This run uses the ASAP7 PDK with modified .lib files. The gates' delay, capacitance and power values were changed, so the results differ from those of the original ASAP7. The other PDK files (.lef, .gds, wire RC) are unchanged.

### config.mk
export PLATFORM = asap7
export DESIGN_NAME = cmd_frame_parser_flat
export DESIGN_NICKNAME = d
export VERILOG_FILES = /design/src/rtl/cmd_frame_parser_pkg.sv /design/src/rtl/cmd_frame_parser_if.sv /design/src/rtl/cmd_watchdog.sv /design/src/rtl/cmd_frame_parser.sv /design/src/flat_wrapper.sv
export SDC_FILE = /design/constraint.sdc
export NUM_CORES = 1
export LEC_CHECK = 0
export BC_NLDM_LIB_FILES = /design/modified/asap7sc7p5t_AO_RVT_FF_nldm_211120.lib /design/modified/asap7sc7p5t_INVBUF_RVT_FF_nldm_220122.lib /design/modified/asap7sc7p5t_OA_RVT_FF_nldm_211120.lib /design/modified/asap7sc7p5t_SIMPLE_RVT_FF_nldm_211120.lib /design/modified/asap7sc7p5t_SEQ_RVT_FF_nldm_220123.lib
export BUFFER_PORTS_ARGS = -buffer_cell BUFx3_ASAP7_75t_R
export CORE_MARGIN = 2
export CORE_UTILIZATION = 60
export CORNER = BC
export CTS_CLUSTER_DIAMETER = 8
export DETAILED_ROUTE_END_ITERATION = 10
export PLACE_DENSITY = 0.93
export SYNTH_ARGS = -nofsm -noshare
export SYNTH_HDL_FRONTEND = slang
export SYNTH_HIERARCHICAL = 1
export SYNTH_MINIMUM_KEEP_SIZE = 0
export SYNTH_SLANG_ARGS = --single-unit
### constraint.sdc
# times in ps, capacitances in fF
create_clock -name clk -period 740 [get_ports clk]
set_input_delay 0 -clock clk [delete_from_list [all_inputs] [get_ports clk]]
set_output_delay 0 -clock clk [all_outputs]
set_load 1 [all_outputs]
### src/rtl/cmd_frame_parser_pkg.sv
// Shared types and frame constants for the UART flight-command parser.
package drone_cmd_pkg;

  typedef enum logic [7:0] {
    IDLE    = 8'h00,
    TAKEOFF = 8'h01,
    HOVER   = 8'h02,
    FORWARD = 8'h03
  } action_t;

  localparam logic [7:0]  ACT_MAX     = FORWARD;
  localparam int unsigned FRAME_LEN   = 11;
  localparam int unsigned PAYLOAD_LEN = FRAME_LEN - 2;

  typedef enum logic [1:0] {
    ERR_NONE    = 2'b00,
    ERR_CSUM    = 2'b01,
    ERR_TIMEOUT = 2'b10,
    ERR_ACTION  = 2'b11
  } err_code_t;

  typedef enum logic [1:0] {
    HUNT,
    BODY,
    CSUM
  } state_t;

  function automatic logic signed [15:0] clamp16(input logic signed [15:0] v,
                                                 input logic signed [15:0] lim);
    if (v > lim)  return lim;
    if (v < -lim) return -lim;
    return v;
  endfunction

endpackage

### src/rtl/cmd_frame_parser_if.sv
// Byte stream in, committed command out; master drives bytes, slave is the parser.
interface cmd_frame_parser_if;
  logic [7:0]  rx_data;
  logic        rx_valid;
  logic [7:0]  action;
  logic [15:0] target_height;
  logic [15:0] target_pitch;
  logic [15:0] target_roll;
  logic [15:0] target_yaw;
  logic        cmd_valid;
  logic        err;
  logic [1:0]  err_code;
  logic        failsafe;

  modport master (
    output rx_data, rx_valid,
    input  action, target_height, target_pitch, target_roll, target_yaw,
           cmd_valid, err, err_code, failsafe
  );

  modport slave (
    input  rx_data, rx_valid,
    output action, target_height, target_pitch, target_roll, target_yaw,
           cmd_valid, err, err_code, failsafe
  );
endinterface

### src/rtl/cmd_watchdog.sv
// Link-loss watchdog: saturating idle counter, one-cycle expiry strobe; a kick clears it.
module cmd_watchdog #(
  parameter int unsigned WDT_CYCLES = 25000000
) (
  input  logic clk,
  input  logic reset,
  input  logic kick_i,
  output logic expire_o
);

  logic [31:0] count_q, count_d;

  always_comb begin
    count_d  = count_q;
    expire_o = 1'b0;
    if (kick_i) begin
      count_d = '0;
    end else if (count_q != WDT_CYCLES) begin
      count_d = count_q + 32'd1;
      if (count_q == WDT_CYCLES - 1) expire_o = 1'b1;
    end
  end

  always_ff @(posedge clk or posedge reset) begin
    if (reset) count_q <= '0;
    else       count_q <= count_d;
  end

endmodule

### src/rtl/cmd_frame_parser.sv
// Assembles 11-byte XOR-checksummed UART frames into clamped flight setpoints.
// Define CMD_WATCHDOG_EN to add the link-loss watchdog (failsafe output).
module cmd_frame_parser
  import drone_cmd_pkg::*;
#(
  parameter logic [7:0]         HEADER         = 8'hAA,
  parameter int unsigned        TIMEOUT_CYCLES = 50000,
  parameter logic signed [15:0] PITCH_LIMIT    = 16'sd1500,
  parameter logic signed [15:0] ROLL_LIMIT     = 16'sd1500
`ifdef CMD_WATCHDOG_EN
  , parameter int unsigned      WDT_CYCLES     = 25000000
`endif
) (
  input logic               clk,
  input logic               reset,
  cmd_frame_parser_if.slave bus
);

  state_t      state_q, state_d;
  logic [3:0]  idx_q, idx_d;
  logic [7:0]  xor_q, xor_d;
  logic [31:0] timer_q, timer_d;
  logic [7:0]  buf_q [PAYLOAD_LEN];
  logic        store, commit, reject, wdt_expire;
  err_code_t   rej_code;

  logic [7:0]  action_q;
  logic [15:0] height_q, pitch_q, roll_q, yaw_q;
  logic        cmd_valid_q, err_q, failsafe_q;
  logic [1:0]  err_code_q;

  always_comb begin
    state_d  = state_q;
    idx_d    = idx_q;
    xor_d    = xor_q;
    timer_d  = '0;
    store    = 1'b0;
    commit   = 1'b0;
    reject   = 1'b0;
    rej_code = ERR_NONE;
    case (state_q)
      HUNT: begin
        if (bus.rx_valid && bus.rx_data == HEADER) begin
          state_d = BODY;
          idx_d   = '0;
          xor_d   = '0;
        end
      end
      BODY, CSUM: begin
        // An arriving byte takes precedence over a timer expiring in the same cycle.
        if (bus.rx_valid) begin
          if (state_q == BODY) begin
            store = 1'b1;
            xor_d = xor_q ^ bus.rx_data;
            idx_d = idx_q + 4'd1;
            if (idx_q == 4'(PAYLOAD_LEN - 1)) state_d = CSUM;
          end else begin
            state_d = HUNT;
            if (bus.rx_data != xor_q) begin
              reject   = 1'b1;
              rej_code = ERR_CSUM;
            end else if (buf_q[0] > ACT_MAX) begin
              reject   = 1'b1;
              rej_code = ERR_ACTION;
            end else begin
              commit = 1'b1;
            end
          end
        end else if (timer_q == TIMEOUT_CYCLES - 1) begin
          state_d  = HUNT;
          reject   = 1'b1;
          rej_code = ERR_TIMEOUT;
        end else begin
          timer_d = timer_q + 32'd1;
        end
      end
      default: state_d = HUNT;
    endcase
  end

  always_ff @(posedge clk or posedge reset) begin
    if (reset) begin
      state_q <= HUNT;
      idx_q   <= '0;
      xor_q   <= '0;
      timer_q <= '0;
      for (int unsigned i = 0; i < PAYLOAD_LEN; i++) buf_q[i] <= '0;
    end else begin
      state_q <= state_d;
      idx_q   <= idx_d;
      xor_q   <= xor_d;
      timer_q <= timer_d;
      if (store) buf_q[idx_q] <= bus.rx_data;
    end
  end

`ifdef CMD_WATCHDOG_EN
  cmd_watchdog #(.WDT_CYCLES(WDT_CYCLES)) u_wdt (
    .clk      (clk),
    .reset    (reset),
    .kick_i   (commit),
    .expire_o (wdt_expire)
  );
`else
  assign wdt_expire = 1'b0;
`endif

  always_ff @(posedge clk or posedge reset) begin
    if (reset) begin
      action_q    <= '0;
      height_q    <= '0;
      pitch_q     <= '0;
      roll_q      <= '0;
      yaw_q       <= '0;
      cmd_valid_q <= 1'b0;
      err_q       <= 1'b0;
      err_code_q  <= '0;
      failsafe_q  <= 1'b0;
    end else begin
      cmd_valid_q <= commit;
      err_q       <= reject;
      if (reject) err_code_q <= rej_code;
      if (commit) begin
        action_q   <= buf_q[0];
        height_q   <= {buf_q[1], buf_q[2]};
        pitch_q    <= clamp16({buf_q[3], buf_q[4]}, PITCH_LIMIT);
        roll_q     <= clamp16({buf_q[5], buf_q[6]}, ROLL_LIMIT);
        yaw_q      <= {buf_q[7], buf_q[8]};
        failsafe_q <= 1'b0;
      end else if (wdt_expire) begin
        action_q   <= IDLE;
        height_q   <= '0;
        pitch_q    <= '0;
        roll_q     <= '0;
        yaw_q      <= '0;
        failsafe_q <= 1'b1;
      end
    end
  end

  assign bus.action        = action_q;
  assign bus.target_height = height_q;
  assign bus.target_pitch  = pitch_q;
  assign bus.target_roll   = roll_q;
  assign bus.target_yaw    = yaw_q;
  assign bus.cmd_valid     = cmd_valid_q;
  assign bus.err           = err_q;
  assign bus.err_code      = err_code_q;
  assign bus.failsafe      = failsafe_q;

endmodule
### src/flat_wrapper.sv
// flat-port wrapper written by rule: the top's interface ports become plain ports
module cmd_frame_parser_flat import drone_cmd_pkg::*;
#(
  parameter logic [7:0]         HEADER         = 8'hAA,
  parameter int unsigned        TIMEOUT_CYCLES = 50000,
  parameter logic signed [15:0] PITCH_LIMIT    = 16'sd1500,
  parameter logic signed [15:0] ROLL_LIMIT     = 16'sd1500

)
  (clk, reset, bus_rx_data, bus_rx_valid, bus_action, bus_target_height, bus_target_pitch, bus_target_roll, bus_target_yaw, bus_cmd_valid, bus_err, bus_err_code, bus_failsafe);
  cmd_frame_parser_if bus_i ();
  input logic clk;
  input logic reset;
  input wire logic [$bits(bus_i.rx_data)-1:0] bus_rx_data;
  input wire logic [$bits(bus_i.rx_valid)-1:0] bus_rx_valid;
  output wire logic [$bits(bus_i.action)-1:0] bus_action;
  output wire logic [$bits(bus_i.target_height)-1:0] bus_target_height;
  output wire logic [$bits(bus_i.target_pitch)-1:0] bus_target_pitch;
  output wire logic [$bits(bus_i.target_roll)-1:0] bus_target_roll;
  output wire logic [$bits(bus_i.target_yaw)-1:0] bus_target_yaw;
  output wire logic [$bits(bus_i.cmd_valid)-1:0] bus_cmd_valid;
  output wire logic [$bits(bus_i.err)-1:0] bus_err;
  output wire logic [$bits(bus_i.err_code)-1:0] bus_err_code;
  output wire logic [$bits(bus_i.failsafe)-1:0] bus_failsafe;
  assign bus_i.rx_data = bus_rx_data;
  assign bus_i.rx_valid = bus_rx_valid;
  assign bus_action = bus_i.action;
  assign bus_target_height = bus_i.target_height;
  assign bus_target_pitch = bus_i.target_pitch;
  assign bus_target_roll = bus_i.target_roll;
  assign bus_target_yaw = bus_i.target_yaw;
  assign bus_cmd_valid = bus_i.cmd_valid;
  assign bus_err = bus_i.err;
  assign bus_err_code = bus_i.err_code;
  assign bus_failsafe = bus_i.failsafe;
  cmd_frame_parser #(.HEADER(HEADER), .TIMEOUT_CYCLES(TIMEOUT_CYCLES), .PITCH_LIMIT(PITCH_LIMIT), .ROLL_LIMIT(ROLL_LIMIT)) u_core (.clk(clk), .reset(reset), .bus(bus_i));
endmodule
### asap7_excerpts/config.mk
# Some lines of asap7/config.mk
# A value set with ?= is a default, which the design's own settings replace.
export DONT_USE_CELLS          = *x1p*_ASAP7* *xp*_ASAP7*
export DONT_USE_CELLS          += SDF* ICG*
export MIN_ROUTING_LAYER       ?= M2
export MIN_CLK_ROUTING_LAYER   ?= M4
export MAX_ROUTING_LAYER       ?= M7
### asap7_excerpts/tech.lef
# Some lines of asap7/lef/asap7_tech_1x_201209.lef
LAYER M1
  TYPE ROUTING ;
  DIRECTION VERTICAL ;
  PITCH 0.036 ;
  WIDTH 0.018 ;
END M1
LAYER M2
  TYPE ROUTING ;
  DIRECTION HORIZONTAL ;
  WIDTH 0.018 ;
  PITCH 0.045 0.036 ;
END M2
LAYER M3
  TYPE ROUTING ;
  DIRECTION VERTICAL ;
  PITCH 0.036 ;
  WIDTH 0.018 ;
END M3
LAYER M4
  TYPE ROUTING ;
  DIRECTION HORIZONTAL ;
  PITCH 0.048 ;
  WIDTH 0.024 ;
END M4
LAYER M5
  TYPE ROUTING ;
  DIRECTION VERTICAL ;
  PITCH 0.048 ;
  WIDTH 0.024 ;
END M5
LAYER M6
  TYPE ROUTING ;
  DIRECTION HORIZONTAL ;
  PITCH 0.064 ;
  WIDTH 0.032 ;
END M6
LAYER M7
  TYPE ROUTING ;
  DIRECTION VERTICAL ;
  PITCH 0.064 ;
  WIDTH 0.032 ;
  TYPE ROUTING ;
  DIRECTION VERTICAL ;
END M7
# Some lines of asap7/lef/asap7sc7p5t_28_R_1x_220121a.lef
SITE asap7sc7p5t
  CLASS CORE ;
  SIZE 0.054 BY 0.270 ;
END asap7sc7p5t
### asap7_excerpts/setRC.tcl
# Some lines of asap7/setRC.tcl
# Resistance in kohm and capacitance in fF, per um of wire. Final timing uses extracted values instead.
set_layer_rc -layer M2 -resistance 4.62311E-02 -capacitance 1.84542E-01
set_layer_rc -layer M3 -resistance 3.63251E-02 -capacitance 1.53955E-01
set_layer_rc -layer M4 -resistance 2.03083E-02 -capacitance 1.89434E-01
set_layer_rc -layer M5 -resistance 1.93005E-02 -capacitance 1.71593E-01
set_layer_rc -layer M6 -resistance 1.18619E-02 -capacitance 1.76146E-01
set_layer_rc -layer M7 -resistance 1.25311E-02 -capacitance 1.47030E-01
set_wire_rc -signal -resistance 3.23151E-02 -capacitance 1.73323E-01
set_wire_rc -clock -resistance 5.13971E-02 -capacitance 1.44549E-01
### asap7_excerpts/modified/cells.lib
/* modified .lib (not the original values) */
/* Excerpt of the modified library that the flow read. Cells: for some kinds of gate, the type with
   the most total area after synthesis (run 1). It also covers part of the worst setup path after
   synthesis (run 1). Delay tables are given for some arcs of that path, cut to the rows and columns
   near its slews and loads. Where several tables fit an arc's edges, the slowest sets its delay;
   tables that set no delay on this path are left out. The other tables are samples, cut to their
   first index points. Units and nominal conditions, the same in each file, are given once.
   Everything else is left out. */
/* /design/modified/asap7sc7p5t_AO_RVT_FF_nldm_211120.lib (modified) */
library (asap7sc7p5t_AO_RVT_FF_nldm_211120) {
  delay_model : table_lookup;
  capacitive_load_unit (1,ff);
  leakage_power_unit : "1pW";
  time_unit : "1ps";
  voltage_unit : "1V";
  input_threshold_pct_fall : 50;
  input_threshold_pct_rise : 50;
  nom_voltage : 0.77;
  output_threshold_pct_fall : 50;
  output_threshold_pct_rise : 50;
  slew_lower_threshold_pct_fall : 10;
  slew_lower_threshold_pct_rise : 10;
  slew_upper_threshold_pct_fall : 90;
  slew_upper_threshold_pct_rise : 90;
  lu_table_template (delay_template_7x7_x1) {
    variable_1 : input_net_transition;
    variable_2 : total_output_net_capacitance;
  }
  cell (AOI21x1_ASAP7_75t_R) {
    area : 0.11664;
    leakage_power () {
      value : 58.1707;
    }
    pin (Y) {
      direction : output;
      function : "(!A1 * !B) + (!A2 * !B)";
      timing () {
        related_pin : "A1";
        timing_sense : negative_unate;
        timing_type : combinational;
        cell_rise (delay_template_7x7_x1) {
          index_1 ("5, 10, 20");
          index_2 ("0.36, 0.72, 1.44");
          values ( \
            "7.22145, 8.47529, 10.8643", \
            "8.3591, 9.75299, 12.1834", \
            "9.9156, 11.5206, 14.3861" \
          );
        }
      }
    }
    pin (A1) {
      direction : input;
      capacitance : 1.33897;
    }
    pin (A2) {
      direction : input;
      capacitance : 1.17695;
    }
    pin (B) {
      direction : input;
      capacitance : 1.34095;
    }
  }
}
/* /design/modified/asap7sc7p5t_INVBUF_RVT_FF_nldm_220122.lib (modified) */
library (asap7sc7p5t_INVBUF_RVT_FF_nldm_211120) {
  lu_table_template (delay_template_7x7_x1) {
    variable_1 : input_net_transition;
    variable_2 : total_output_net_capacitance;
  }
  cell (BUFx2_ASAP7_75t_R) {
    area : 0.0729;
    leakage_power () {
      value : 66.9735;
    }
    pin (Y) {
      direction : output;
      function : "A";
    }
    pin (A) {
      direction : input;
      capacitance : 0.709762;
    }
  }
  cell (BUFx4f_ASAP7_75t_R) {
    area : 0.11664;
    pin (Y) {
      direction : output;
      function : "A";
      timing () {
        related_pin : "A";
        timing_sense : positive_unate;
        timing_type : combinational;
        cell_fall (delay_template_7x7_x1) {
          index_1 ("10, 20, 40");
          index_2 ("5.76, 11.52");
          values ( \
            "30.557, 37.4517", \
            "36.0774, 42.9995", \
            "44.6967, 51.8258" \
          );
        }
      }
    }
    pin (A) {
      direction : input;
      capacitance : 1.34064;
    }
  }
  cell (INVx1_ASAP7_75t_R) {
    area : 0.04374;
    leakage_power () {
      value : 34.247;
    }
    pin (Y) {
      direction : output;
      function : "!A";
      timing () {
        related_pin : "A";
        timing_sense : negative_unate;
        timing_type : combinational;
        cell_rise (delay_template_7x7_x1) {
          index_1 ("5, 10");
          index_2 ("0.72, 1.44, 2.88");
          values ( \
            "6.22915, 8.5977, 13.2357", \
            "8.00181, 10.6146, 15.2317" \
          );
        }
      }
    }
    pin (A) {
      direction : input;
      capacitance : 0.923017;
    }
  }
}
/* /design/modified/asap7sc7p5t_OA_RVT_FF_nldm_211120.lib (modified) */
library (asap7sc7p5t_OA_RVT_FF_nldm_211120) {
  lu_table_template (delay_template_7x7_x1) {
    variable_1 : input_net_transition;
    variable_2 : total_output_net_capacitance;
  }
  power_lut_template (power_template_7x7_x1) {
    variable_1 : input_transition_time;
    variable_2 : total_output_net_capacitance;
  }
  cell (OA211x2_ASAP7_75t_R) {
    area : 0.11664;
    pin (Y) {
      direction : output;
      function : "(A1 * B * C) + (A2 * B * C)";
      timing () {
        related_pin : "B";
        timing_sense : positive_unate;
        timing_type : combinational;
        when : "(A1 * !A2 * C)";
        cell_rise (delay_template_7x7_x1) {
          index_1 ("10, 20, 40");
          index_2 ("1.44, 2.88, 5.76");
          values ( \
            "27.7262, 31.5183, 37.8263", \
            "30.5445, 34.3373, 40.64", \
            "34.9543, 38.7794, 45.1653" \
          );
        }
      }
    }
    pin (A1) {
      direction : input;
      capacitance : 0.584459;
    }
    pin (A2) {
      direction : input;
      capacitance : 0.616053;
    }
    pin (B) {
      direction : input;
      capacitance : 0.471978;
    }
    pin (C) {
      direction : input;
      capacitance : 0.483042;
    }
  }
  cell (OA21x2_ASAP7_75t_R) {
    area : 0.10206;
    leakage_power () {
      value : 84.059;
    }
    pin (Y) {
      direction : output;
      function : "(A1 * B) + (A2 * B)";
      internal_power () {
        related_pin : "B";
        when : "(!A1 * A2)";
        rise_power (power_template_7x7_x1) {
          index_1 ("5, 10");
          index_2 ("1.44, 2.88");
          values ( \
            "0.205623, 0.215139", \
            "0.200036, 0.20892" \
          );
        }
      }
    }
    pin (A1) {
      direction : input;
      capacitance : 0.667826;
    }
    pin (A2) {
      direction : input;
      capacitance : 0.700369;
    }
    pin (B) {
      direction : input;
      capacitance : 0.687227;
    }
  }
}
/* /design/modified/asap7sc7p5t_SIMPLE_RVT_FF_nldm_211120.lib (modified) */
library (asap7sc7p5t_SIMPLE_RVT_FF_nldm_250407) {
  lu_table_template (delay_template_7x7) {
    variable_1 : input_net_transition;
    variable_2 : total_output_net_capacitance;
  }
  power_lut_template (power_template_7x7) {
    variable_1 : input_transition_time;
    variable_2 : total_output_net_capacitance;
  }
  cell (AND2x2_ASAP7_75t_R) {
    area : 0.08748;
    cell_leakage_power : 82.2506;
    leakage_power () {
      value : 82.2506;
    }
    pin (Y) {
      direction : output;
      function : "(A * B)";
      timing () {
        related_pin : "A";
        timing_sense : positive_unate;
        timing_type : combinational;
        cell_rise (delay_template_7x7) {
          index_1 ("5, 10, 20");
          index_2 ("1.44, 2.88, 5.76");
          values ( \
            "17.885, 20.9474, 26.2301", \
            "19.0787, 22.1382, 27.414", \
            "21.2092, 24.285, 29.5763" \
          );
        }
      }
    }
    pin (A) {
      direction : input;
      capacitance : 0.689943;
    }
    pin (B) {
      direction : input;
      capacitance : 0.703953;
    }
  }
  cell (NAND2x1_ASAP7_75t_R) {
    area : 0.08748;
    cell_leakage_power : 46.7346;
    leakage_power () {
      value : 46.7346;
    }
    pin (Y) {
      direction : output;
      function : "(!A) + (!B)";
      timing () {
        related_pin : "A";
        timing_sense : negative_unate;
        timing_type : combinational;
        cell_rise (delay_template_7x7) {
          index_1 ("5, 10");
          index_2 ("0.72, 1.44");
          values ( \
            "12.4855, 15.7091", \
            "15.1243, 18.3672" \
          );
        }
      }
      internal_power () {
        related_pin : "B";
        rise_power (power_template_7x7) {
          index_1 ("5, 10");
          index_2 ("0.72, 1.44");
          values ( \
            "0.277121, 0.302983", \
            "0.252751, 0.275189" \
          );
        }
      }
    }
    pin (A) {
      direction : input;
      capacitance : 1.02503;
    }
    pin (B) {
      direction : input;
      capacitance : 1.02652;
    }
  }
  cell (NOR2x1_ASAP7_75t_R) {
    area : 0.08748;
    cell_leakage_power : 32.5698;
    leakage_power () {
      value : 32.5698;
    }
    pin (Y) {
      direction : output;
      function : "(!A * !B)";
      timing () {
        related_pin : "A";
        timing_sense : negative_unate;
        timing_type : combinational;
        cell_rise (delay_template_7x7) {
          index_1 ("5, 10");
          index_2 ("0.72, 1.44, 2.88");
          values ( \
            "11.9441, 15.2695, 21.7737", \
            "14.0895, 17.5211, 24.0578" \
          );
        }
      }
    }
    pin (A) {
      direction : input;
      capacitance : 1.31822;
    }
    pin (B) {
      direction : input;
      capacitance : 1.33607;
    }
  }
  cell (OR4x1_ASAP7_75t_R) {
    area : 0.10206;
    cell_leakage_power : 79.8994;
    leakage_power () {
      value : 79.8994;
    }
    pin (Y) {
      direction : output;
      function : "(A) + (B) + (C) + (D)";
    }
    pin (A) {
      direction : input;
      capacitance : 0.880286;
    }
    pin (B) {
      direction : input;
      capacitance : 0.822284;
    }
    pin (C) {
      direction : input;
      capacitance : 0.820528;
    }
    pin (D) {
      direction : input;
      capacitance : 0.844794;
    }
  }
  cell (OR4x2_ASAP7_75t_R) {
    area : 0.11664;
    pin (Y) {
      direction : output;
      function : "(A) + (B) + (C) + (D)";
      timing () {
        related_pin : "D";
        timing_sense : positive_unate;
        timing_type : combinational;
        cell_fall (delay_template_7x7) {
          index_1 ("20, 40, 80, 160");
          index_2 ("2.88, 5.76, 11.52");
          values ( \
            "68.7351, 78.4363, 94.3337", \
            "73.6063, 83.317, 99.2397", \
            "80.8968, 90.9073, 107.141", \
            "93.2824, 103.58, 120.194" \
          );
        }
      }
    }
    pin (A) {
      direction : input;
      capacitance : 0.880317;
    }
    pin (B) {
      direction : input;
      capacitance : 0.82272;
    }
    pin (C) {
      direction : input;
      capacitance : 0.819655;
    }
    pin (D) {
      direction : input;
      capacitance : 0.843818;
    }
  }
  cell (OR5x2_ASAP7_75t_R) {
    area : 0.13122;
    pin (Y) {
      direction : output;
      function : "(A) + (B) + (C) + (D) + (E)";
      timing () {
        related_pin : "C";
        timing_sense : positive_unate;
        timing_type : combinational;
        cell_fall (delay_template_7x7) {
          index_1 ("40, 80");
          index_2 ("2.88, 5.76");
          values ( \
            "86.6009, 97.187", \
            "97.4388, 108.257" \
          );
        }
      }
    }
    pin (A) {
      direction : input;
      capacitance : 0.760132;
    }
    pin (B) {
      direction : input;
      capacitance : 0.700208;
    }
    pin (C) {
      direction : input;
      capacitance : 0.697542;
    }
    pin (D) {
      direction : input;
      capacitance : 0.697376;
    }
    pin (E) {
      direction : input;
      capacitance : 0.75362;
    }
  }
  cell (TIEHIx1_ASAP7_75t_R) {
    area : 0.04374;
    cell_leakage_power : 0.67458;
    leakage_power () {
      value : 0.67458;
    }
    pin (H) {
      direction : output;
      function : "1";
    }
  }
  cell (XNOR2x2_ASAP7_75t_R) {
    area : 0.16038;
    cell_leakage_power : 121.948;
    leakage_power () {
      value : 121.948;
    }
    pin (Y) {
      direction : output;
      function : "(A * B) + (!A * !B)";
      timing () {
        related_pin : "A";
        timing_sense : non_unate;
        timing_type : combinational;
        cell_rise (delay_template_7x7) {
          index_1 ("5, 10, 20");
          index_2 ("1.44, 2.88, 5.76");
          values ( \
            "32.5544, 36.1142, 42.5054", \
            "34.3684, 37.9367, 44.3214", \
            "37.5433, 41.107, 47.5082" \
          );
        }
      }
    }
    pin (A) {
      direction : input;
      capacitance : 1.0606;
    }
    pin (B) {
      direction : input;
      capacitance : 0.994053;
    }
  }
}
/* /design/modified/asap7sc7p5t_SEQ_RVT_FF_nldm_220123.lib (modified) */
library (asap7sc7p5t_SEQ_RVT_FF_nldm_220123) {
  lu_table_template (delay_template_7x7) {
    variable_1 : input_net_transition;
    variable_2 : total_output_net_capacitance;
  }
  power_lut_template (passive_power_template_7x1) {
    variable_1 : input_transition_time;
  }
  cell (DFFASRHQNx1_ASAP7_75t_R) {
    area : 0.37908;
    leakage_power () {
      value : 200.205;
    }
    pin (QN) {
      direction : output;
      function : "IQN";
      timing () {
        related_pin : "CLK";
        timing_sense : non_unate;
        timing_type : rising_edge;
        cell_fall (delay_template_7x7) {
          index_1 ("5, 10");
          index_2 ("1.44, 2.88, 5.76");
          values ( \
            "76.4329, 88.37, 106.577", \
            "79.3382, 91.2766, 109.478" \
          );
        }
      }
    }
    pin (CLK) {
      direction : input;
      capacitance : 0.704413;
      internal_power () {
        when : "(!D * !RESETN * !SETN * !QN)";
        rise_power (passive_power_template_7x1) {
          index_1 ("5, 10");
          values ( \
            "0.38133, 0.375812" \
          );
        }
      }
    }
    pin (D) {
      direction : input;
      capacitance : 0.872801;
    }
    pin (RESETN) {
      direction : input;
      capacitance : 1.12407;
    }
    pin (SETN) {
      direction : input;
      capacitance : 1.63024;
    }
    ff (IQN,IQNN) {
      clear : "!SETN";
      clocked_on : "CLK";
      next_state : "!D";
      preset : "!RESETN";
    }
  }
}
(results with the modified .lib)
## Use of the excerpt's cells after synthesis (run 1)

Cells by type:

| cell type | count | area (um2) |
|---|---|---|
| DFFASRHQNx1 | 186 | 70.509 |
| NAND2x1 | 99 | 8.661 |
| OA21x2 | 84 | 8.573 |
| AND2x2 | 55 | 4.811 |
| AOI21x1 | 38 | 4.432 |
| INVx1 | 96 | 4.199 |
| BUFx2 | 53 | 3.864 |
| OR4x1 | 20 | 2.041 |
| NOR2x1 | 22 | 1.925 |
| XNOR2x2 | 10 | 1.604 |
| OA211x2 | 11 | 1.283 |
| OR4x2 | 3 | 0.350 |
| OR5x2 | 1 | 0.131 |
| BUFx4f | 1 | 0.117 |
| TIEHIx1 | 1 | 0.044 |
| types not in the excerpt (20) | 155 | 17.525 |
| all cells | 835 | 130.068 |

## Worst setup path after synthesis (run 1), arc by arc

No wires, ideal clock.

| start of the path | value |
|---|---|
| path kind | flip-flop to flip-flop |
| launch clock arrival | 0.0 ps |

Arcs:

| cell type | timing arc | transitions | slew at the input (ps) | output load (fF) | arc delay (ps) |
|---|---|---|---|---|---|
| DFFASRHQNx1 | CLK->QN | rise->fall | 0.0 | 5.49 | 102.0 |
| OR5x2 | C->Y | fall->fall | 74.1 | 5.41 | 105.3 |
| OR4x2 | D->Y | fall->fall | 47.4 | 5.86 | 85.0 |
| OR2x2 | A->Y | fall->fall | 45.8 | 1.34 | 44.4 |
| BUFx4f | A->Y | fall->fall | 16.0 | 8.29 | 36.9 |
| BUFx3 | A->Y | fall->fall | 25.2 | 7.31 | 43.5 |
| OAI21x1 | A1->Y | fall->rise | 28.6 | 0.47 | 16.1 |
| OA211x2 | B->Y | rise->rise | 21.2 | 0.87 | 29.3 |

| at the end point | value |
|---|---|
| arrival | 462.5 ps |
| required time | 711.4 ps |
| setup slack | 248.9 ps |

(results with the modified .lib)
==> flow_summary.ini, run 1 <==
[status]
status = finished, final reports clean

[sta]
final.setup.tns_ps = 0
whs_ps = 15.6
relSlewSlack = 0.281
min_period_over_period = 0.742
rsz0062_at_grt = no
worst_slew_pin_slew_ps = 230
final.min_clock_period_ps = 549
fin_worst_skew_ps = 8.60
hold_viol = 0
finalSetupViolCount = 0
slew_violations = 0
fmax_mhz = 1820

[drt]
wl_um = 2560
viasPerCell = 7.06
drt_iter0_markers = 205
wl_m2_um = 835
drcViolationCount = 0
vias = 8774
wl_m3_um = 1350
firstDrtPassIters = 4
wl_per_cell_um = 2.06
drtAntennaViolNets = 0
wl_m4_um = 309

[logic_synthesis]
synth.avg_cell_area_sq_um = 0.156
netlist_area_sq_um = 130
yosysWarnings = 33
synthCells = 835
netlist-cell-type-count = 35
ys_seq_area_frac = 0.542
ys_seq_elements = 186

[pwr]
vdd_drop_max_uv = 2230
leakage_nw = 75.1
power.density_mw_per_mm2 = 4940

[setup_path]
max_stage_delay_ps = 141
cp.arrival_ps = 652
crit_chain = INVx1 -> OR3x1 -> OR4x2 -> OR2x2 -> OAI22x1
startpoint_type = flop
endpoint_kind = flop
path_class = reg -> reg
cpMaxStageDelayCell = OR4x2
required_ps = 843
critPathTopFamily = simple AND/OR/NAND/NOR gates
path_buf_inv = 1
crit_path_max_fanout = 35

[layout]
diodes = 0
seqCellArea_sq_um = 70.5
final_cell_area_sq_um = 154
multi_input_area_sq_um = 51.4
stdcell_count = 1243
fillers = 960
syn2layout_area_growth_pct = 18.2
layout-drive-gt1-share = 0.324
nets = 1137
final_util = 0.734

[hold_path]
hold_path_class = in -> reg

[place]
gp_congestion = 0.567
postPlaceCellArea_sq_um = 145
port_buffers = 86
hpwl_um = 1740
placedCellCount = 1162

[clocking]
cts_buffer_depth = 2
cts_tree = done
cts.reportedPaths.clkPinSlew_ps = 29
clockRootBuffer = BUFx4
numCtsBuffers = 17
htreeDepth = 4
clk_latency_ps = 135
cts_sinks = 186

[floorplan]
die_h_um = 18.7
die_w_um = 18.7
dieArea_sq_um = 351
start_util = 0.621
num_io_pins = 88
rows = 53
core_sq_um = 209

[global_route]
grt_usage = 0.0901
grt_pass1_wl_um = 4130
grt_pass1_vias = 8103
grt_max_degree = 71
overflow = 0

[run]
maxCapViolCount = 0
[flip-flops by register name (all words and copies together), names as in the netlist]
register,count
u_core/bus.err_code,2
u_core/bus.cmd_valid,1
u_core/bus.target_roll,12
u_core/bus.target_yaw,16
u_core/bus.action,8
u_core/bus.err,1
u_core/idx_q,4
u_core/bus.target_height,16
u_core/state_q,2
u_core/buf_q,72
u_core/timer_q,32
u_core/bus.target_pitch,12
u_core/xor_q,8
[placed cells by master, fill, tap and decap left out, drive strengths merged, types with 18 or more instances in the layout]
cell	Yosys	layout
DFFASRHQN	186	186
TIEHI	1	186
BUF	55	165
INV	96	103
NAND2	99	99
OA21	84	84
AND2	55	55
AOI21	38	38
OAI21	25	25
AND3	23	23
OR4	23	23
NOR2	22	22
OR3	18	18
[path summary, 6_finish.rpt]
kind / startpoint / end / slack (ps) / depth (start not counted)
worst max-delay path: u_core/state_q[0] / u_core/bus.target_roll[8] / 191 / 5
worst min-delay path: bus_rx_data[6] / u_core/buf_q[62] / 16 / 6
worst max register to register: u_core/state_q[0] / u_core/bus.target_roll[8] / 191 / 5
worst min register to register: u_core/buf_q[48] / u_core/bus.target_height[0] / 70 / 1
max in group asynchronous: reset / u_core/buf_q[64] / 619 / 8
min in group asynchronous: reset / u_core/bus.target_pitch[4] / 28 / 8
[report_power, final]
part | leakage [nW] | switching (W) | internal (W)
registers | 23.4 | 0.0000114 | 0.000337
logic | 48.6 | 0.0000436 | 0.0000231
clock network | 3.15 | 0.000175 | 0.000170
total | 75.1 | 0.000230 | 0.000530
[layout make-up]
| class | instances | area share |
|---|---|---|
| clock buffers | 23 | 0.0256 |
| flip-flops and latches | 186 | 0.459 |
| repair buffers | 142 | 0.0774 |
| well taps | 106 | 0.0201 |
| clock inverters | 7 | 0.00341 |
| inverters | 96 | 0.0275 |
| tie cells | 187 | 0.0532 |
| multi-input cells | 496 | 0.334 |
[kinds of logic (layout without fill, tap and decap cells)]
| logic type | Yosys count | count (layout) | share of synthesized area |
|---|---|---|---|
| AND/OR/NAND/NOR | 275 | 275 | 0.193 |
| AO/OA/AOI/OAI | 206 | 206 | 0.182 |
| flip-flops | 186 | 186 | 0.542 |
| buffers and inverters | 151 | 268 | 0.0636 |
| XOR/XNOR | 15 | 15 | 0.0185 |
| other | 2 | 187 | 0.000673 |
[cell usage after synthesis]
library cell | number | area share
AND2x2 | 55 | 0.037
AND3x1 | 23 | 0.015
AND4x1 | 9 | 0.0071
AND5x1 | 8 | 0.0072
AO21x1 | 10 | 0.0067
AO221x1 | 3 | 0.0034
AO22x1 | 1 | 0.0010
AO32x1 | 1 | 0.00090
AOI211x1 | 3 | 0.0040
AOI21x1 | 38 | 0.034
AOI22x1 | 2 | 0.0022
BUFx2 | 53 | 0.030
BUFx3 | 1 | 0.00067
BUFx4f | 1 | 0.00090
DFFASRHQNx1 | 186 | 0.54
INVx1 | 96 | 0.032
NAND2x1 | 99 | 0.067
NOR2x1 | 22 | 0.015
NOR3x1 | 1 | 0.0012
OA211x2 | 11 | 0.0099
OA21x2 | 84 | 0.066
OA22x2 | 13 | 0.015
OAI21x1 | 25 | 0.022
OAI22x1 | 15 | 0.017
OR2x2 | 10 | 0.0067
OR3x1 | 17 | 0.011
OR3x4 | 1 | 0.0010
OR4x1 | 20 | 0.016
OR4x2 | 3 | 0.0027
OR5x1 | 6 | 0.0054
OR5x2 | 1 | 0.0010
TIEHIx1 | 1 | 0.00034
TIELOx1 | 1 | 0.00034
XNOR2x2 | 10 | 0.012
XOR2x2 | 5 | 0.0062
[layer usage]
| metal | GRT usage | share of wire | vias up |
|---|---|---|---|
| M7 | 0 | 0 | - |
| M6 | 0 | 0 | 0 |
| M5 | 0.0186 | 0.022 | 0 |
| M4 | 0.0221 | 0.12 | 81 |
| M3 | 0.193 | 0.53 | 717 |
| M2 | 0.204 | 0.33 | 4810 |
| M1 | - | - | 3166 |
[metrics by stage]
| step | worst slack, ps | total power, W |
|---|---|---|
| after floorplan | 191 | 0.000420 |
| after global placement | 214 | 0.000417 |
| after detailed placement | 208 | 0.000418 |
| after CTS | 204 | 0.000759 |
| after global routing | 180 | 0.000776 |
| final | 191 | 0.000760 |
[repair_timing]
item                                    4_1_cts  5_1_grt
setup buffers                                 0        0
hold buffers                                 50        1
hold endpoints to repair                    193        4
endpoints found under the setup margin        0        0
[worst min-delay path, cell delays in order]
cell and delay, ps:
BUFx2 20, BUFx2 25, BUFx2 25, BUFx3 26, BUFx2 48, OA21x2 33
(Power assumes the default switching activity.)
==> run 2, diff against run 1 <==
- clock period: 740 -> 530 ps (I/O delays scaled with it)
(results with the modified .lib)
==> flow_summary.ini, run 2 (synthesized netlist as in run 1, its figures left out) <==
[setup_path]
cpMaxStageDelayCell = OR5x1
r2r_setup_slack_ps = 19
cp-endpoint = u_core/buf_q[8]
cp.arrival_ps = 620
endpoint_kind = flop
r2r-start = u_core/state_q[0]
crit_path_max_fanout = 17
crit_path_start = u_core/state_q[0]
crit_chain = BUFx3 -> OR3x1 -> OR5x1 -> NAND2x1 -> OA21x2 -> BUFx2
required_ps = 639
max_stage_delay_ps = 158
r2r_end = u_core/buf_q[8]
worst_r2r_path_depth = 6
startpoint_type = flop
path_class = reg -> reg

[drt]
drcViolationCount = 0
drtAntennaViolNets = 0
wl_per_cell_um = 1.95
wl_m3_um = 1320
vias = 8665
maxUsedRoutingLayer = M5
wl_m2_um = 786
wl_um = 2440
firstDrtPassIters = 4
wl_m4_um = 286
viasPerCell = 6.92
drt_iter0_markers = 323

[sta]
rsz0062_at_grt = no
finalSetupViolCount = 0
relSlewSlack = 0.318
final.min_clock_period_ps = 511
min_period_over_period = 0.964
hold_viol = 0
fmax_mhz = 1960
fin_worst_skew_ps = 10.1
slew_violations = 0
worst_slew_pin_slew_ps = 218
final.setup.tns_ps = 0

[floorplan]
core_sq_um = 209
die_h_um = 18.7
rows = 53
dieArea_sq_um = 351
num_io_pins = 88
die_w_um = 18.7
start_util = 0.621

[clocking]
numCtsBuffers = 17
htreeDepth = 4
clk_latency_ps = 137
cts_buffer_depth = 2
clockRootBuffer = BUFx4
cts.reportedPaths.clkPinSlew_ps = 31
cts_sinks = 186
cts_tree = done

[pwr]
vdd_drop_max_uv = 3340
power.density_mw_per_mm2 = 6960
total_power_w = 0.00108
leakage_nw = 76.4

[global_route]
grt_usage = 0.0854
grt_max_degree = 72
grt_pass1_wl_um = 3940
grt_pass1_vias = 7894
overflow = 0

[place]
port_buffers = 86
gp_congestion = 0.559
hpwl_um = 1680
postPlaceCellArea_sq_um = 146

[layout]
final_cell_area_sq_um = 155
nets = 1144
top_register = u_core/buf_q
reg_top3 = u_core/buf_q (72), u_core/timer_q (32)
layout-drive-gt1-share = 0.329
largest_register_ffs = 72
syn2layout_area_growth_pct = 19.0
final_cell_mix = DFFASRHQNx1, TIEHIx1, NAND2x1, INVx1, BUFx3
diodes = 0

[hold_path]
hold_path_class = in -> async

[status]
status = finished, final reports clean

[run]
maxCapViolCount = 0
## run 2: how the worst min path moves through the flow
stage                            endpoint            from  slack [ps]
6_report       u_core/bus.target_pitch[3]           reset           8
3_5_place_dp   u_core/bus.target_pitch[6]           reset          15
2_1_floorplan             u_core/xor_q[5]  bus_rx_data[5]          10
3_3_place_gp   u_core/bus.target_pitch[7]           reset          15
4_1_cts        u_core/bus.target_pitch[6]           reset           6
5_1_grt        u_core/bus.target_pitch[4]           reset           6
## run 2: layout make-up
class,instances,area (sq um)
clock inverters,14,1.18
repair buffers,149,12.6
tie cells,187,8.18
multi-input cells,496,51.4
fillers,951,54.7
well taps,106,3.09
flip-flops and latches,186,70.5
inverters,96,4.27
clock buffers,18,3.48
## run 2: power breakdown
| part | total (W) | internal (W) | switching, W |
|---|---|---|---|
| Sequential | 0.000486 | 0.000471 | 0.0000157 |
| Clock | 0.000498 | 0.000233 | 0.000266 |
| Combinational | 0.0000928 | 0.0000326 | 0.0000602 |
## run 2: what timing repair did
action | in CTS | in global routing
hold buffers | 51 | 0
hold endpoints to repair | 306 | 0
setup buffers | 0 | 0
## run 2: per-layer routing
metal / GRT usage / up-vias
M1: - / 3182
M2: 0.195 / 4785
M3: 0.183 / 627
M4: 0.0225 / 71
M5: 0.0154 / 0
M6: 0 / 0
M7: 0 / -
## run 2: per-stage QoR
| stage | hold slack, ps | util | cells | setup slack [ps] |
|---|---|---|---|---|
| after floorplan | 10.4 | - | 1020 | 38.9 |
| final | 8.23 | 0.739 | 1252 | 19.0 |
| after CTS | 6.09 | 0.739 | 1252 | 31.9 |
| after global routing | 5.67 | 0.739 | 1252 | 12.6 |
| after global placement | 15.5 | 0.698 | 1169 | 47.8 |
| after detailed placement | 15.3 | 0.698 | 1169 | 43.8 |
## run 2: worst max-delay path: cells and delay by family (launching register included)
kind	cells	cell delay, ps
AND/OR/NAND/NOR	3	278
flip-flops	1	93
buffers and inverters	2	76
AO/OA/AOI/OAI	1	29
==> run 3, diff against run 2 <==
- CORE_MARGIN: 2 -> default
(results with the modified .lib)
==> flow_summary.ini, run 3 (synthesized netlist as in run 1, its figures left out) <==
[pwr]
power_frac_comb = 0.084
power.density_mw_per_mm2 = 7080
p_sw_w = 0.000359
total_power_w = 0.00110
leakage_nw = 76.9
seqPwrFrac = 0.442
clkPwrFrac = 0.475
internal-power_w = 0.000742
sw_frac_of_total = 0.326
vdd_drop_max_uv = 3900

[status]
status = finished, final reports clean

[setup_path]
crit_chain = OR5x2 -> OR4x2 -> OR4x2 -> OR3x1 -> OA211x2
required_ps = 658
startpoint_type = flop
r2r_end = u_core/timer_q[18]
cpMaxStageDelayCell = DFFASRHQNx1
path_class = reg -> reg
crit_path_max_fanout = 6
worst_r2r_path_depth = 5
cp.arrival_ps = 630
endpoint_kind = flop
r2r-start = u_core/timer_q[1]
path_buf_inv = 0
r2r_setup_slack_ps = 28
critPathTopFamily = simple AND/OR/NAND/NOR gates
cp_common_cell = OR4x2
max_stage_delay_ps = 114

[layout]
fillers = 978
final_cell_mix = DFFASRHQNx1, TIEHIx1, NAND2x1, BUFx3, INVx1
reg_top3 = u_core/buf_q (72), u_core/timer_q (32)
nets = 1144
syn2layout_area_growth_pct = 19.5
largest_register_ffs = 72
top_register = u_core/buf_q
diodes = 0
layout-drive-gt1-share = 0.329

[clocking]
cts_sinks = 186
htreeDepth = 4
clk_latency_ps = 137
postCtsHoldBufs = 50
numCtsBuffers = 17
cts_buffer_depth = 2
cts.reportedPaths.clkPinSlew_ps = 32
clockRootBuffer = BUFx4
cts_tree = done
post-cts-setup-buffers = 0

[drt]
drtAntennaViolNets = 0
wl_m3_um = 1240
firstDrtPassIters = 4
drt_iter0_markers = 246
wl_m2_um = 796
vias = 8699
wl_per_cell_um = 1.91
wl_um = 2390
drcViolationCount = 0
viasPerCell = 6.94
wl_m4_um = 298

[sta]
relSlewSlack = 0.294
finalSetupViolCount = 0
hold_viol = 0
whs_ps = 1.91
min_period_over_period = 0.946
fin_worst_skew_ps = 8.36
final.setup.tns_ps = 0
final.min_clock_period_ps = 502
fmax_mhz = 1990
slew_violations = 0
rsz0062_at_grt = no
worst_slew_pin_slew_ps = 226

[hold_path]
hold_path_class = in -> async

[floorplan]
core_sq_um = 214
dieArea_sq_um = 280
num_io_pins = 88
die_w_um = 16.7
die_h_um = 16.7
rows = 54
start_util = 0.607

[global_route]
grt_pass1_vias = 7898
grt_pass1_wl_um = 3910
grt_max_degree = 69
overflow = 0
grt_usage = 0.106

[place]
gp_congestion = 0.546
port_buffers = 86
hpwl_um = 1560

[run]
maxCapViolCount = 0
==> run 3: cell types whose count changed in the layout (fill, tap and decap cells not counted), sizes merged <==
cell     delta
INV         -2
CKINVDC     +2
==> run 3: worst min-delay path: cells and delay by family <==
| kind | cells | cell delay [ps] |
|---|---|---|
| buffers and inverters | 7 | 198 |
==> run 3: layout make-up <==
class / count / area, sq um / area share
Sequential cell: 186 / 70.5 / 0.454
Clock inverter: 14 / 1.84 / 0.0118
Timing Repair Buffer: 149 / 12.6 / 0.0813
Tie cell: 187 / 8.18 / 0.0526
Tap cell: 108 / 3.15 / 0.0203
Inverter: 96 / 4.27 / 0.0275
Multi-Input combinational cell: 496 / 51.4 / 0.331
Clock buffer: 18 / 3.48 / 0.0224
==> run 3: per-stage QoR <==
stage | util | area (sq um) | setup WS [ps] | cells
2_1_floorplan | - | 138 | 38.9 | 1020
4_1_cts | 0.726 | 155 | 30.2 | 1254
3_3_place_gp | 0.684 | 146 | 48.8 | 1172
3_5_place_dp | 0.684 | 146 | 41.3 | 1172
5_1_grt | 0.726 | 155 | 22.2 | 1254
6_report | 0.726 | 155 | 28.4 | 1254
==> run 3: power groups by stage <==
| stage | clock (W) | sequential (W) | combinational, W |
|---|---|---|---|
| CTS | 0.000525 | 0.000486 | 0.0000909 |
| global route | 0.000543 | 0.000487 | 0.0000966 |
| global placement | 0 | 0.000500 | 0.0000816 |
| finish | 0.000522 | 0.000486 | 0.0000920 |
| detailed placement | 0 | 0.000500 | 0.0000824 |
| floorplan | 0 | 0.000504 | 0.0000745 |
==> run 3: worst max-delay path by stage <==
stage	startpoint	end	slack, ps	cells past startpoint
after floorplan	u_core/timer_q[0]	u_core/timer_q[29]	39	7
after global placement	u_core/timer_q[1]	u_core/timer_q[18]	49	5
after detailed placement	u_core/timer_q[1]	u_core/timer_q[18]	41	5
after CTS	u_core/timer_q[1]	u_core/timer_q[18]	30	5
after global routing	u_core/timer_q[1]	u_core/timer_q[18]	22	5
final	u_core/timer_q[1]	u_core/timer_q[18]	28	5
==> run 3: metal layers <==
metal,global-route usage,share of wire,up-vias
M1,-,-,3182
M2,0.253,0.33,4810
M3,0.217,0.52,627
M4,0.0297,0.12,80
M5,0.0234,0.021,0
M6,0,0,0
M7,0,0,-
